<file path="src/rtl/fe_fetch_ctrl_if.sv">
// Fetch-stage bus bundle: instruction-memory read port plus the decode
// valid/ready handshake. The fetch controller is the master on both.
interface fe_fetch_ctrl_if #(
    parameter int PC_W = 8
);
    logic [PC_W-1:0] imem_addr;
    logic            imem_rd;
    logic [15:0]     imem_rdata;
    logic            imem_ack;
    logic [23:0]     instr;
    logic [PC_W-1:0] instr_pc;
    logic            instr_valid;
    logic            instr_ready;

    modport master (
        output imem_addr,
        output imem_rd,
        input  imem_rdata,
        input  imem_ack,
        output instr,
        output instr_pc,
        output instr_valid,
        input  instr_ready
    );

    modport slave (
        input  imem_addr,
        input  imem_rd,
        output imem_rdata,
        output imem_ack,
        input  instr,
        input  instr_pc,
        input  instr_valid,
        output instr_ready
    );
endinterface

</file>
<file path="src/rtl/fe_fetch_ctrl.sv">
// Fetch sequencer for the 8-bit RISC pipeline. Owns the PC, reads two
// 16-bit words per 24-bit instruction (word @pc -> instr[15:0], low byte of
// word @pc+1 -> instr[23:16]) and hands the result to decode over a
// valid/ready handshake, with stall and branch-redirect handling.
// Optional feature: define FE_STALL_CNT_EN to add a saturating stall
// counter (ports stall_cnt, cnt_clr).
//
// state | meaning
// ------+---------------------------------------------------------------
// IDLE  | fetch stopped, no read outstanding
// LO    | reading word @pc (instr[15:0])
// HI    | reading word @pc+1 (instr[23:16])
// OUT   | instruction presented to decode, waiting for instr_ready
// DRAIN | redirect arrived mid-read; waiting out the old read's ack
module fe_fetch_ctrl #(
    parameter int              PC_W     = 8,
    parameter logic [PC_W-1:0] RESET_PC = '0
) (
    input  logic            clk,
    input  logic            rst_n,
    input  logic            run,
    input  logic            br_taken,
    input  logic [PC_W-1:0] br_target,
    output logic            busy,
`ifdef FE_STALL_CNT_EN
    output logic [15:0]     stall_cnt,
    input  logic            cnt_clr,
`endif
    fe_fetch_ctrl_if.master bus
);

    typedef enum logic [2:0] {
        IDLE  = 3'd0,
        LO    = 3'd1,
        HI    = 3'd2,
        OUT   = 3'd3,
        DRAIN = 3'd4
    } state_t;

    state_t          state;
    logic [PC_W-1:0] pc;
    logic [PC_W-1:0] pc_inc1;
    logic [PC_W-1:0] pc_inc2;
    logic            transfer;

    assign pc_inc1  = pc + PC_W'(1);
    assign pc_inc2  = pc + PC_W'(2);
    assign transfer = bus.instr_valid & bus.instr_ready;

    // Fetch FSM; every output is registered and updated alongside the state.
    always_ff @(posedge clk or negedge rst_n) begin
        if (!rst_n) begin
            state           <= IDLE;
            pc              <= RESET_PC;
            bus.imem_addr   <= RESET_PC;
            bus.imem_rd     <= 1'b0;
            bus.instr       <= '0;
            bus.instr_pc    <= RESET_PC;
            bus.instr_valid <= 1'b0;
            busy            <= 1'b0;
        end else begin
            case (state)
                IDLE: begin
                    if (br_taken) begin
                        pc            <= br_target;
                        bus.imem_addr <= br_target;
                    end else if (run) begin
                        state         <= LO;
                        bus.imem_rd   <= 1'b1;
                        bus.imem_addr <= pc;
                        busy          <= 1'b1;
                    end
                end

                LO, HI: begin
                    if (br_taken) begin
                        pc <= br_target;
                        if (bus.imem_ack) begin
                            // Old read just completed: drop its data and
                            // start on the target right away.
                            state         <= LO;
                            bus.imem_addr <= br_target;
                        end else begin
                            // Keep the address steady until the old ack.
                            state <= DRAIN;
                        end
                    end else if (bus.imem_ack) begin
                        if (state == LO) begin
                            bus.instr[15:0] <= bus.imem_rdata;
                            bus.imem_addr   <= pc_inc1;
                            state           <= HI;
                        end else begin
                            bus.instr[23:16] <= bus.imem_rdata[7:0];
                            bus.imem_rd      <= 1'b0;
                            bus.instr_valid  <= 1'b1;
                            bus.instr_pc     <= pc;
                            state            <= OUT;
                        end
                    end
                end

                OUT: begin
                    if (br_taken) begin
                        // A coincident transfer still completes; the target
                        // simply replaces pc+2.
                        pc              <= br_target;
                        bus.instr_valid <= 1'b0;
                        bus.imem_rd     <= 1'b1;
                        bus.imem_addr   <= br_target;
                        state           <= LO;
                    end else if (transfer) begin
                        pc              <= pc_inc2;
                        bus.instr_valid <= 1'b0;
                        bus.imem_addr   <= pc_inc2;
                        if (run) begin
                            bus.imem_rd <= 1'b1;
                            state       <= LO;
                        end else begin
                            busy  <= 1'b0;
                            state <= IDLE;
                        end
                    end
                end

                DRAIN: begin
                    if (bus.imem_ack) begin
                        // Stale data is dropped; a redirect landing on the
                        // same cycle as the ack still wins the new pc.
                        state         <= LO;
                        pc            <= br_taken ? br_target : pc;
                        bus.imem_addr <= br_taken ? br_target : pc;
                    end else if (br_taken) begin
                        pc <= br_target;
                    end
                end

                default: begin
                    state           <= IDLE;
                    bus.imem_rd     <= 1'b0;
                    bus.instr_valid <= 1'b0;
                    busy            <= 1'b0;
                end
            endcase
        end
    end

`ifdef FE_STALL_CNT_EN
    logic stall_evt;

    assign stall_evt = (bus.instr_valid & ~bus.instr_ready) |
                       (bus.imem_rd & ~bus.imem_ack);

    // Saturating count of cycles lost to decode back-pressure or memory wait.
    always_ff @(posedge clk or negedge rst_n) begin
        if (!rst_n) begin
            stall_cnt <= '0;
        end else if (cnt_clr) begin
            stall_cnt <= '0;
        end else if (stall_evt && (stall_cnt != 16'hFFFF)) begin
            stall_cnt <= stall_cnt + 16'd1;
        end
    end
`endif

endmodule

</file>
<file path="src/flat_wrapper.sv">
// flat-port wrapper written by rule: the top's interface ports become plain ports
module fe_fetch_ctrl_flat 
#(
    parameter int              PC_W     = 8,
    parameter logic [PC_W-1:0] RESET_PC = '0
)
  (clk, rst_n, run, br_taken, br_target, busy, bus_imem_addr, bus_imem_rd, bus_imem_rdata, bus_imem_ack, bus_instr, bus_instr_pc, bus_instr_valid, bus_instr_ready);
  fe_fetch_ctrl_if #(.PC_W(PC_W)) bus_i ();
  input  logic clk;
  input  logic rst_n;
  input  logic run;
  input  logic br_taken;
  input  logic [PC_W-1:0] br_target;
  output logic busy;
  output wire logic [$bits(bus_i.imem_addr)-1:0] bus_imem_addr;
  output wire logic [$bits(bus_i.imem_rd)-1:0] bus_imem_rd;
  input wire logic [$bits(bus_i.imem_rdata)-1:0] bus_imem_rdata;
  input wire logic [$bits(bus_i.imem_ack)-1:0] bus_imem_ack;
  output wire logic [$bits(bus_i.instr)-1:0] bus_instr;
  output wire logic [$bits(bus_i.instr_pc)-1:0] bus_instr_pc;
  output wire logic [$bits(bus_i.instr_valid)-1:0] bus_instr_valid;
  input wire logic [$bits(bus_i.instr_ready)-1:0] bus_instr_ready;
  assign bus_imem_addr = bus_i.imem_addr;
  assign bus_imem_rd = bus_i.imem_rd;
  assign bus_i.imem_rdata = bus_imem_rdata;
  assign bus_i.imem_ack = bus_imem_ack;
  assign bus_instr = bus_i.instr;
  assign bus_instr_pc = bus_i.instr_pc;
  assign bus_instr_valid = bus_i.instr_valid;
  assign bus_i.instr_ready = bus_instr_ready;
  fe_fetch_ctrl #(.PC_W(PC_W), .RESET_PC(RESET_PC)) u_core (.clk(clk), .rst_n(rst_n), .run(run), .br_taken(br_taken), .br_target(br_target), .busy(busy), .bus(bus_i));
endmodule
</file>
<file path="config.mk">
export PLATFORM = asap7
export DESIGN_NAME = fe_fetch_ctrl_flat
export DESIGN_NICKNAME = d
export VERILOG_FILES = /design/src/rtl/fe_fetch_ctrl_if.sv /design/src/rtl/fe_fetch_ctrl.sv /design/src/flat_wrapper.sv
export SDC_FILE = /design/constraint.sdc
export NUM_CORES = 1
export LEC_CHECK = 0
export ABC_AREA = 1
export CAP_MARGIN = 10
export CORE_ASPECT_RATIO = 1.4
export CORE_MARGIN = 1.2
export CORE_UTILIZATION = 55
export CORNER = BC
export CTS_CLUSTER_SIZE = 16
export DETAILED_ROUTE_END_ITERATION = 7
export DONT_BUFFER_PORTS = 1
export PLACE_DENSITY_LB_ADDON = 0.2
export SETUP_SLACK_MARGIN = 20.0
export SYNTH_ARGS = -nofsm -noshare
export SYNTH_HDL_FRONTEND = slang
export SYNTH_SLANG_ARGS = --single-unit
</file>
<file path="constraint.sdc">
# times in ps, capacitances in fF
create_clock -name clk -period 200 [get_ports clk]
set_input_delay 40 -clock clk [delete_from_list [all_inputs] [get_ports clk]]
set_output_delay 40 -clock clk [all_outputs]
set_load 5 [all_outputs]
</file>
# Yosys cells after proc, flatten, opt, wreduce, memory -nomap -nowiden
# Cells that the tools add are included.
dict set report op_classes {
  n_addsub 2
  n_eq_ne 17
  muxes 43
  bitwise 6
  n_reduce_logical 15
}
# op n
set op_table {}
lappend op_table {{8-bit two-way mux} 10}
lappend op_table {{8-bit case mux with 4 select lines} 1}
lappend op_table {{3-bit two-way mux} 8}
lappend op_table {{1-bit two-way mux} 19}
lappend op_table {{6-bit AND reduction} 3}
lappend op_table {{2-bit inequality test, second input constant} 8}
lappend op_table {{8-bit case mux with 2 select lines} 1}
lappend op_table {{3-bit case mux with 4 select lines} 1}
lappend op_table {{5-bit AND reduction} 2}
lappend op_table {{8-bit by 1-bit adder with 8-bit output, second input constant} 1}
lappend op_table {{8-bit by 2-bit adder with 8-bit output, second input constant} 1}
lappend op_table {{4-bit AND reduction} 2}
lappend op_table {{3-bit by 2-bit equality test with 1-bit output, second input constant} 2}
lappend op_table {{3-bit by 2-bit inequality test with 1-bit output, second input constant} 2}
lappend op_table {{3-bit inequality test, second input constant} 2}
lappend op_table {{1-bit case mux with 3 select lines} 2}
lappend op_table {{1-bit NOT} 5}
lappend op_table {{1-bit case mux with 4 select lines} 1}
lappend op_table {{4-bit nonzero test} 1}
lappend op_table {{2-bit OR reduction} 2}
lappend op_table {{4-bit OR reduction} 1}
lappend op_table {{3-bit by 1-bit equality test with 1-bit output, second input constant} 1}
lappend op_table {{3-bit equality test, second input constant} 1}
lappend op_table {{3-bit logical NOT} 1}
lappend op_table {{other kinds (5)} 5}
dict set report totals {
  ff_bits 54
  input_bits 30
  word_cells 92
}

# Logic depth before layout (Yosys ltp)
# Gate-level depths: netlist of the first run.
dict set report logic_depth {
  depth_word 5
  depth_mapped 10
}

# Least setup slack after synthesis of the first run
# No wires, ideal clock.
dict set report synth_timing {
  path_type {reg-to-reg}
  startpoint {register u_core.state[1]}
  endpoint {register u_core.pc[6]}
  setup_time_ps 14.7
  t_arrival_ps 203.4
  required_ps 185.3
  slack_ps -18.0
  path_stages_with_launch 10
  n_path_buf 2
  synth_period_minus_slack_ps 218.0
  cell_sequence {DFFASRHQNx1 INVx2 AND3x1 BUFx6f NAND2x2 NOR2x1 NOR2x1 BUFx3 OAI21x1 OA21x2}
}
dict set report synth_via {
  elab_chain_cells 4
  word_cells_on_any_way 10
}
# element line_no
set synth_rtl {}
lappend synth_rtl {{start, declared} fe_fetch_ctrl.sv:40} ;# state_t state;
lappend synth_rtl {{start signal, assigned} fe_fetch_ctrl.sv:53} ;# state <= IDLE;
lappend synth_rtl {{start signal, assigned} fe_fetch_ctrl.sv:68} ;# state <= LO;
lappend synth_rtl {{start signal, assigned} fe_fetch_ctrl.sv:81} ;# state <= LO;
lappend synth_rtl {{3-bit by 2-bit equality test with 1-bit output, or another cell as far along} fe_fetch_ctrl.sv:62} ;# case (state)
lappend synth_rtl {{4-bit OR reduction (no line)} n/a}
lappend synth_rtl {{2-bit nonzero test (no line)} n/a}
lappend synth_rtl {{2-bit AND reduction (no line)} n/a}
lappend synth_rtl {{end signal, assigned} fe_fetch_ctrl.sv:65} ;# pc <= br_target;
lappend synth_rtl {{end signal, assigned} fe_fetch_ctrl.sv:77} ;# pc <= br_target;
lappend synth_rtl {{end signal, assigned} fe_fetch_ctrl.sv:106} ;# pc <= br_target;
lappend synth_rtl {{end, declared} fe_fetch_ctrl.sv:41} ;# logic [PC_W-1:0] pc;
# Parallel ways exist; a longest one is shown, timed or not.
# A chain may end at the register's enable or synchronous reset.

# Worst setup path in the final report of the first run
dict set report layout_timing {
  startpoint {register u_core.state[2]}
  endpoint {register u_core.bus.imem_addr[2] (netlist name)}
}
dict set report layout_via {
  elab_chain_cells 4
  word_cells_on_any_way 14
}
# element line_no
set layout_rtl {}
lappend layout_rtl {{3-bit by 2-bit equality test with 1-bit output or 3-bit by 1-bit equality test with 1-bit output (tied branches)} {fe_fetch_ctrl.sv:62, fe_fetch_ctrl.sv:88}}
lappend layout_rtl {{2-bit OR reduction} fe_fetch_ctrl.sv:62}
lappend layout_rtl {{3-bit by 2-bit inequality test with 1-bit output (no line), or another cell as far along} n/a}
lappend layout_rtl {{6-bit AND reduction (no line)} n/a}
# Parallel ways exist; a longest one is shown, timed or not.

==> run_results.csv, run 1 <==
group,metric,value,unit
timing,holdWs,1.93,ps
floorplan,coreArea,89.7,um^2
floorplan,dieWidth,10.6,um
detailed_routing,avgRoutedWirePerCell,1.93,um
critical_path,crit_path_end_kind,"register",
yosys,ys_top_cells_by_area,"DFFASRHQNx1 (40%), AO21x1 (9.0%), NOR2x1 (8.5%), NAND2x1 (7.6%), INVx1 (6.0%)",
yosys,yosysTopAreaCell,"DFFASRHQNx1",
floorplan,rows,41,
grt,grt_pass1_wl,1.80,mm
floorplan,start_util,57.5,%
final_layout,layout.cells.non_filler,603,
yosys,synth.top_cell.area_share,39.7,%
power,p_seq_share,25.9,%
run_status,status,"finished, violations left",
timing,worstMarginPinSlew,187,ps
detailed_routing,route.vias.total,3819,
critical_path,cp_data_arrival_time,235,ps
power,power_density,45800,mW/mm^2
placed_design,post-dp-hpwl,852,um
yosys,synth_cell_types,24,
cts,path_clk_slew,26,ps
timing,setup_viol_count_final,4,
grt,grt_overflow_total,0,
final_layout,n_antenna_cell,0,
final_layout,syn_to_final_growth,23.5,%
cts,clk_latency,46,ps
cts,clockBufferDepth,2,
power,swShare,48.8,%
floorplan,ios,73,
detailed_routing,postRouteAntennaNets,0,
yosys,ys_seq_elements,54,
job,max_cap_viol_count,0,
yosys,syn_inst,414,
yosys,yosysSeqAreaShare,39.7,%
yosys,yosys_warnings,1,
detailed_routing,drc,0,
floorplan,fp.dieArea,147,um^2
timing,period_share,101,%
power,peakVddDrop,14.2,mV
timing,slew_headroom,41.5,%
yosys,synth_area,51.5,um^2
timing,rsz0062_at_grt,"true",
timing,fin_skew,4.51,ps
power,p_sw,1420,uW
final_layout,layout-drive-gt1-share,25.9,%
detailed_routing,routed_wl,1.16,mm
critical_path,crit_path_max_fanout,5,
cts,cts-root-buf,"BUFx4",
cts,cts-htree-levels,2,
power,pwr-share-comb,67.1,%
timing,post-route-min-period,202,ps
yosys,avgSynthCellArea,0.124,um^2
timing,timing.final.ws_setup,-1.98,ps
detailed_routing,drtIter0Drc,84,
timing,maxSlewViolCount,0,
detailed_routing,viasPerCell,6.33,
power,p_int,1490,uW
timing,final_hold_viol_count,0,
cts,clock-sinks,54,
detailed_routing,drt-pass1-iter-count,3,
timing,max_freq,4.95,GHz
final_layout,fin_nets,551,
critical_path,critPathKind,"reg2reg",
power,leakagePower,0.0349,uW
critical_path,required,233,ps
grt,grt_use_total,9.56,%
placed_design,place_inst,566,
placed_design,place_congestion,0.548,
cts,cts_made_buffers,5,
power,p_clk_share,7.0,%
floorplan,die_y,13.9,um
placed_design,portBuffers,0,
critical_path,cp-start-kind,"register",
run_status,violations,"setup timing",
cts,tritoncts,"done",
grt,grt_max_degree,55,
min_path,hold_class,"in2reg",
grt,grt_pass1_vias,3622,
-- repair_timing --
item / CTS / global route
endpoints found under the setup margin: 37 / 53
pin swaps: 23 / 16
hold endpoints to repair: 55 / 0
resized for setup: 28 / 26
cloned: 3 / 5
setup buffers: 17 / 3
hold buffers: 2 / 0
-- layout make-up --
cell class                      count  area [um^2]
Clock buffer                        5        0.510
Clock inverter                      2        0.175
Fill cell                         474         26.0
Inverter                           75         3.48
Multi-Input combinational cell    263         27.0
Sequential cell                    54         20.5
Tap cell                           82         2.39
Tie cell                           54         2.36
Timing Repair Buffer               68         7.23
-- worst paths after layout --
check	from	to	slack, ps	depth (start not counted)
worst max-delay path	u_core.state[2]	u_core.bus.imem_addr[2]	-2	9
worst min-delay path	bus_imem_rdata[0]	u_core.bus.instr[0]	2	2
worst max register to register	u_core.state[2]	u_core.bus.imem_addr[2]	-2	9
worst min register to register	u_core.bus.instr_valid	u_core.bus.instr_valid	40	1
max in group asynchronous	rst_n	u_core.bus.imem_addr[2]	134	1
min in group asynchronous	rst_n	u_core.bus.instr[22]	24	1
-- synth_stat cells --
| library cell | number |
|---|---|
| INVx1 | 71 |
| DFFASRHQNx1 | 54 |
| AO21x1 | 53 |
| NOR2x1 | 50 |
| NAND2x1 | 45 |
| AND3x1 | 23 |
| OAI21x1 | 23 |
| AOI21x1 | 20 |
| BUFx2 | 16 |
| OA21x2 | 15 |
| AND2x2 | 9 |
| NAND2x2 | 6 |
| NAND3x1 | 5 |
| NOR2x2 | 5 |
| BUFx6f | 4 |
| INVx2 | 4 |
| NOR3x1 | 3 |
| BUFx3 | 2 |
| AND4x1 | 1 |
| AOI22x1 | 1 |
| OR2x2 | 1 |
| OR3x1 | 1 |
| TIEHIx1 | 1 |
| XOR2x2 | 1 |
-- layout by cell type, fill, tap and decap left out --
master and n:
BUFx2 2, AND3x1 21, AND4x1 1, OR3x1 1, BUFx6f 22, NOR3x1 1, AND2x2 9, NOR3x2 2
AOI22x1 1, OR2x2 1, INVx4 3, INVx6 1, OAI21x1 23, NAND2x1 41, AND3x4 2, AO21x1 53
BUFx4 5, OA21x2 15, NOR2x2 12, XOR2x2 1, AOI21x1 20, NOR2x1 43, BUFx4f 1, INVx3 1
TIEHIx1 54, NAND2x2 11, INVx1 68, INVx2 4, DFFASRHQNx1 54, NAND3x1 5, BUFx3 43
-- flip-flops by register name, indices dropped and copies added (netlist names) --
name / flops
u_core.state: 3
u_core.bus.instr_valid: 1
u_core.busy: 1
u_core.bus.imem_rd: 1
u_core.bus.instr_pc: 8
u_core.pc: 8
u_core.bus.instr: 24
u_core.bus.imem_addr: 8
-- power by group through the flow --
stage	Sequential (uW)	Combinational [uW]	Clock (uW)
after floorplan	747	1460	0
after global placement	771	1660	0
after detailed placement	775	1670	0
after CTS	756	1890	204
after global routing	765	2030	215
final	755	1960	203
-- through the flow --
stage                     setup TNS [ps]  total power (uW)  instance area (um^2)  util [%]  setup slack (ps)
after floorplan                     -160              2210                  54.0         -             -15.3
after global placement             -18.6              2430                  58.1      64.8             -3.63
after detailed placement           -53.8              2450                  58.1      64.8             -8.33
after CTS                              0              2850                  62.0      69.2              3.46
after global routing               -35.2              3010                  63.7      71.0             -6.07
final                              -6.70              2910                  63.7      71.0             -1.98
-- routing by layer --
layer | vias up | track usage, % | routed length, um
M7 | - | 0 | 0
M4 | 46 | 2.76 | 114
M6 | 0 | 0 | 0
M2 | 2106 | 18.5 | 357
M3 | 217 | 22.3 | 650
M5 | 2 | 2.37 | 42
M1 | 1448 | - | -
-- cells by family after synthesis --
kind of cell    share of synthesized area (%)
compound gates                           22.0
xor+xnor                                0.311
buf+inv                                  10.2
flops                                    39.7
other cells                            0.0849
simple gates                             27.7
-- critical path, cell delays in order, from the launching register on --
cell	delay, ps
DFFASRHQNx1	46
BUFx3	19
BUFx3	14
AND3x4	18
NOR2x2	15
NOR2x2	14
NOR2x2	16
NAND2x2	17
BUFx3	18
OAI21x1	8
Note: power is estimated with default switching activity, not from simulation.
==> run 2, diff against run 1 <==
--- a/config.mk
+++ b/config.mk
@@ -14,7 +14,8 @@
 export CTS_CLUSTER_SIZE = 16
 export DETAILED_ROUTE_END_ITERATION = 7
 export DONT_BUFFER_PORTS = 1
-export PLACE_DENSITY_LB_ADDON = 0.2
+export PLACE_DENSITY_LB_ADDON = 0.08
+export RECOVER_POWER = 100
 export SETUP_SLACK_MARGIN = 20.0
 export SYNTH_ARGS = -nofsm -noshare
 export SYNTH_HDL_FRONTEND = slang
==> run_results.csv, run 2 (synthesis results as in run 1) <==
group,metric,value,unit
detailed_routing,routed_wl,1.11,mm
cts,cts_made_buffers,5,
final_layout,regMostFlops,"u_core.bus.instr",
grt,grt_pass1_wl,1.72,mm
final_layout,fill_cells,497,
cts,clock-sinks,54,
final_layout,n_antenna_cell,0,
critical_path,reg2reg_to,"u_core.bus.instr_pc[6]",
timing,setup_viol_count_final,0,
floorplan,dieWidth,10.6,um
final_layout,layout-drive-gt1-share,26.4,%
timing,post-route-min-period,193,ps
critical_path,startpoint,"u_core.state[2]",
power,p_seq_share,26.2,%
min_path,hold_path_depth,2,
final_layout,mostFrequentLayoutCells,"INVx1 (69), DFFASRHQNx1 (54), TIEHIx1 (54)",
power,peakVddDrop,14.6,mV
power,leakagePower,0.0339,uW
critical_path,crit_path_end_kind,"register",
timing,rsz0062_at_grt,"true",
detailed_routing,route.vias.total,3780,
grt,grt_use_total,9.15,%
final_layout,fin_nets,551,
placed_design,placedInstanceArea,58.6,um^2
timing,fin_skew,4.21,ps
floorplan,fp.dieArea,147,um^2
critical_path,reg2reg_from,"u_core.state[2]",
detailed_routing,m4_length,105,um
detailed_routing,viasPerCell,6.26,
min_path,holdPathEnd,"u_core.bus.instr[15]",
final_layout,layout.cells.non_filler,604,
critical_path,critPathKind,"reg2reg",
final_layout,seqCellArea,20.5,um^2
cts,path_clk_slew,23,ps
timing,max_freq,5.17,GHz
critical_path,cp-start-kind,"register",
timing,period_share,96.6,%
grt,grt_pass1_vias,3510,
detailed_routing,postRouteAntennaNets,0,
power,power_density,45600,mW/mm^2
cts,clockBufferDepth,2,
min_path,hp-start,"bus_imem_rdata[15]",
floorplan,rows,41,
final_layout,largest_reg_flops,24,
detailed_routing,drt-pass1-iter-count,3,
run_status,status,"finished clean",
power,swShare,48.5,%
floorplan,coreArea,89.7,um^2
critical_path,cp_data_arrival_time,234,ps
placed_design,place_inst,573,
cts,tritoncts,"done",
detailed_routing,routed-wl-m3,593,um
detailed_routing,drc,0,
final_layout,multi_input_area,27.2,um^2
cts,clk_latency,45,ps
grt,grt_overflow_total,0,
final_layout,syn_to_final_growth,23.3,%
final_layout,final_core_util,70.9,%
detailed_routing,highest_layer,"M5",
critical_path,crit_path_max_fanout,6,
timing,final_hold_viol_count,0,
cts,cts-root-buf,"BUFx4",
floorplan,die_y,13.9,um
timing,slew_headroom,43.6,%
grt,grt_max_degree,55,
cts,cts-htree-levels,2,
detailed_routing,m2_length,365,um
detailed_routing,drtIter0Drc,74,
power,pwr-share-comb,65.9,%
min_path,hold_class,"in2reg",
job,max_cap_viol_count,0,
final_layout,layout_commonest_cell,"INVx1",
final_layout,final_area,63.5,um^2
placed_design,post-dp-hpwl,821,um
power,p_int,1490,uW
power,p_sw,1410,uW
floorplan,ios,73,
critical_path,reg2reg_depth,9,
floorplan,start_util,57.5,%
critical_path,rrSetupSlack,7,ps
critical_path,required,240,ps
power,p_clk_share,7.9,%
detailed_routing,avgRoutedWirePerCell,1.84,um
timing,worstMarginPinSlew,181,ps
timing,maxSlewViolCount,0,
placed_design,place_congestion,0.535,
placed_design,portBuffers,0,
-- run 2: changes by cell type in the layout (fill, tap and decap cells not counted), sizes merged --
cell and change:
BUF +1
-- run 2: critical path, stage by stage, from the launching register on --
cell and delay (ps):
DFFASRHQNx1 46, BUFx6f 18, NAND2x2 13, NOR2x2 14, BUFx3 17, BUFx6f 13, NAND2x2 18, BUFx6f 22
NOR2x2 7, AO21x1 17
-- run 2: power groups by stage --
stage	Sequential [uW]	Clock [uW]	Combinational (uW)
detailed placement	780	0	1710
floorplan	747	0	1460
global route	770	241	1980
finish	759	229	1910
CTS	768	230	1820
global placement	777	0	1690
-- run 2: worst max-delay path by stage --
stage | to | slack [ps] | cells after the start
2_1_floorplan | u_core.bus.imem_addr[7] | -15 | 10
3_3_place_gp | u_core.bus.imem_addr[4] | -2 | 8
3_5_place_dp | u_core.bus.imem_addr[1] | -6 | 8
4_1_cts | u_core.bus.imem_addr[1] | 2 | 8
5_1_grt | u_core.bus.imem_addr[0] | 3 | 9
6_report | u_core.bus.instr_pc[6] | 7 | 9
-- run 2: timing repair --
action | in CTS | in global routing
endpoints found under the hold margin | 55 | 0
pin swaps | 6 | 16
gates cloned | 4 | 3
hold buffers | 2 | 0
setup buffers | 6 | 8
resized for setup | 14 | 28
setup endpoints to repair | 48 | 53
-- run 2: layout make-up --
cell class	instances	share of cell area, %
multi-input cells	263	42.8
tie cells	54	3.72
clock inverters	2	0.298
flip-flops and latches	54	32.2
clock buffers	6	1.08
inverters	75	5.30
well taps	82	3.76
repair buffers	68	10.8
-- run 2: through the flow --
stage               power [uW]  TNS [ps]  setup slack, ps  hold WS [ps]
floorplan                 2210      -160            -15.3          23.1
global placement          2470     -4.48            -2.07          24.2
detailed placement        2490     -37.1            -6.40          24.5
CTS                       2820         0             1.52          1.41
global route              2990         0             3.08      0.000167
finish                    2900         0             6.75          1.74
-- run 2: layer usage --
metal,vias to the layer above,global-route usage (%)
M5,0,2.84
M6,0,0
M7,-,0
M4,43,2.37
M3,209,20.3
M1,1449,-
M2,2079,18.8
==> run 3, diff against run 2 <==
--- a/config.mk
+++ b/config.mk
@@ -7,9 +7,11 @@
 export LEC_CHECK = 0
 export ABC_AREA = 1
 export CAP_MARGIN = 10
+export CELL_PAD_IN_SITES_DETAIL_PLACEMENT = 1
+export CELL_PAD_IN_SITES_GLOBAL_PLACEMENT = 1
 export CORE_ASPECT_RATIO = 1.4
 export CORE_MARGIN = 1.2
-export CORE_UTILIZATION = 55
+export CORE_UTILIZATION = 45
 export CORNER = BC
 export CTS_CLUSTER_SIZE = 16
 export DETAILED_ROUTE_END_ITERATION = 7
==> run_results.csv, run 3 (synthesis results as in run 1) <==
group,metric,value,unit
detailed_routing,routed_wl,1.26,mm
timing,timing.final.ws_setup,-3.22,ps
min_path,hold_path_depth,2,
timing,max_freq,4.92,GHz
final_layout,layout_commonest_cell,"INVx1",
final_layout,layout-drive-gt1-share,26.2,%
critical_path,cp_data_arrival_time,239,ps
detailed_routing,postRouteAntennaNets,0,
power,power_density,46300,mW/mm^2
power,p_seq_share,25.6,%
placed_design,place_ws,-4.61,ps
floorplan,rows,46,
critical_path,reg2reg_to,"u_core.state[1]",
run_status,status,"finished, violations left",
final_layout,regMostFlops,"u_core.bus.instr",
floorplan,ios,73,
floorplan,fp.dieArea,172,um^2
critical_path,reg2reg_depth,9,
timing,maxSlewViolCount,0,
final_layout,fill_cells,855,
power,leakagePower,0.0342,uW
final_layout,final_core_util,57.6,%
timing,rsz0062_at_grt,"true",
detailed_routing,drt-pass1-iter-count,4,
grt,grt_max_degree,55,
timing,fin_skew,4.44,ps
grt,grt_pass1_wl,1.93,mm
critical_path,required,236,ps
floorplan,die_y,15.1,um
detailed_routing,avgRoutedWirePerCell,2.05,um
power,p_clk_share,7.8,%
min_path,hp-start,"bus_imem_rdata[0]",
cts,path_clk_slew,25,ps
timing,final_hold_viol_count,0,
cts,cts_made_buffers,5,
cts,clock-sinks,54,
detailed_routing,drtIter0Drc,90,
final_layout,layout.cells.non_filler,615,
detailed_routing,drc,0,
final_layout,mostFrequentLayoutCells,"INVx1 (69), DFFASRHQNx1 (54), TIEHIx1 (54)",
detailed_routing,route.vias.total,3810,
timing,worstMarginPinSlew,178,ps
grt,grt_pass1_vias,3618,
final_layout,syn_to_final_growth,24.4,%
min_path,holdPathEnd,"u_core.bus.instr[0]",
cts,clk_latency,46,ps
grt,grt_overflow_total,0,
placed_design,portBuffers,0,
timing,setup_viol_count_final,9,
critical_path,crit_path_end_kind,"register",
floorplan,dieWidth,11.4,um
floorplan,coreArea,111,um^2
final_layout,fin_nets,552,
min_path,hold_class,"in2reg",
critical_path,reg2reg_from,"u_core.state[0]",
power,pwr-share-comb,66.6,%
grt,grt_use_total,8.74,%
critical_path,cp-start-kind,"register",
final_layout,largest_reg_flops,24,
timing,period_share,102,%
cts,cts-root-buf,"BUFx4",
placed_design,place_congestion,0.561,
power,p_int,1540,uW
placed_design,place_inst,579,
critical_path,critPathKind,"reg2reg",
job,max_cap_viol_count,0,
timing,post-route-min-period,203,ps
power,swShare,48.2,%
detailed_routing,viasPerCell,6.20,
floorplan,start_util,46.3,%
placed_design,post-dp-hpwl,922,um
cts,cts-htree-levels,2,
cts,tritoncts,"done",
run_status,violations,"setup timing",
final_layout,n_antenna_cell,0,
critical_path,rrSetupSlack,-3,ps
cts,clockBufferDepth,2,
power,p_sw,1430,uW
power,peakVddDrop,10.3,mV
timing,slew_headroom,44.5,%
critical_path,crit_path_max_fanout,4,
[run 3: cell types whose count changed in the layout (fill, tap and decap cells not counted), moves of 2 or more]
cell / previous run / this run
INVx2: 6 / 4
BUFx3: 47 / 43
NOR2x2: 17 / 12
NAND2x2: 9 / 11
BUFx6f: 14 / 16
NAND2x1: 43 / 41
NOR2x1: 38 / 43
[run 3: worst max-delay path: stages, from the launching register on]
cell         delay [ps]
DFFASRHQNx1          60
BUFx3                22
AND3x4               21
NAND2x2              10
OAI21x1              12
INVx2                15
BUFx6f               16
NAND2x2               8
BUFx3                16
OAI21x1               8
[run 3: per-stage QoR]
step	total power [uW]	instance area, um^2	hold slack (ps)	setup TNS (ps)
final	2970	64.1	1.39	-16.5
after global placement	2470	58.6	24.3	0
after global routing	3070	64.1	-0.0673	-76.6
after detailed placement	2490	58.6	24.4	-23.3
after floorplan	2210	54.0	23.1	-160
after CTS	2830	61.6	0.846	0
[run 3: power groups by stage]
stage                     logic [uW]  registers [uW]  clock network, uW
after floorplan                 1460             747                  0
after global placement          1690             773                  0
after detailed placement        1710             776                  0
after CTS                       1830             759                236
after global routing            2060             769                247
final                           1970             759                232
[run 3: worst max-delay path by stage]
stage,endpoint,slack (ps),start,cells after the start
2_1_floorplan,u_core.bus.imem_addr[7],-15,u_core.state[0],10
3_3_place_gp,u_core.bus.imem_rd,2,u_core.state[0],8
3_5_place_dp,u_core.bus.imem_rd,-5,u_core.state[0],8
4_1_cts,u_core.bus.imem_addr[4],0.6,u_core.state[0],8
5_1_grt,u_core.state[1],-8,u_core.state[0],9
6_report,u_core.state[1],-3,u_core.state[0],9
[run 3: cell type report]
cell class / count / area [um^2] / share of cell area (%)
flip-flops and latches: 54 / 20.5 / 31.9
well taps: 92 / 2.68 / 4.18
clock inverters: 2 / 0.190 / 0.296
clock buffers: 6 / 0.685 / 1.07
tie cells: 54 / 2.36 / 3.68
inverters: 75 / 3.44 / 5.37
repair buffers: 69 / 7.25 / 11.3
multi-input cells: 263 / 27.0 / 42.2
[run 3: what timing repair did]
item | 4_1_cts | 5_1_grt
gates cloned | 4 | 2
setup buffers | 6 | 10
pin swaps | 12 | 19
gates resized for setup | 26 | 27
hold buffers | 2 | 4
endpoints found under the hold margin | 55 | 4
setup endpoints to repair | 53 | 53
[run 3: layer usage]
metal,GRT usage (%),part of all wire [%],wire [um]
M2,16.8,33,419
M3,20.3,55,698
M4,2.76,7.5,94
M5,2.12,3.7,46
M6,0,0,0
M7,0,0,0
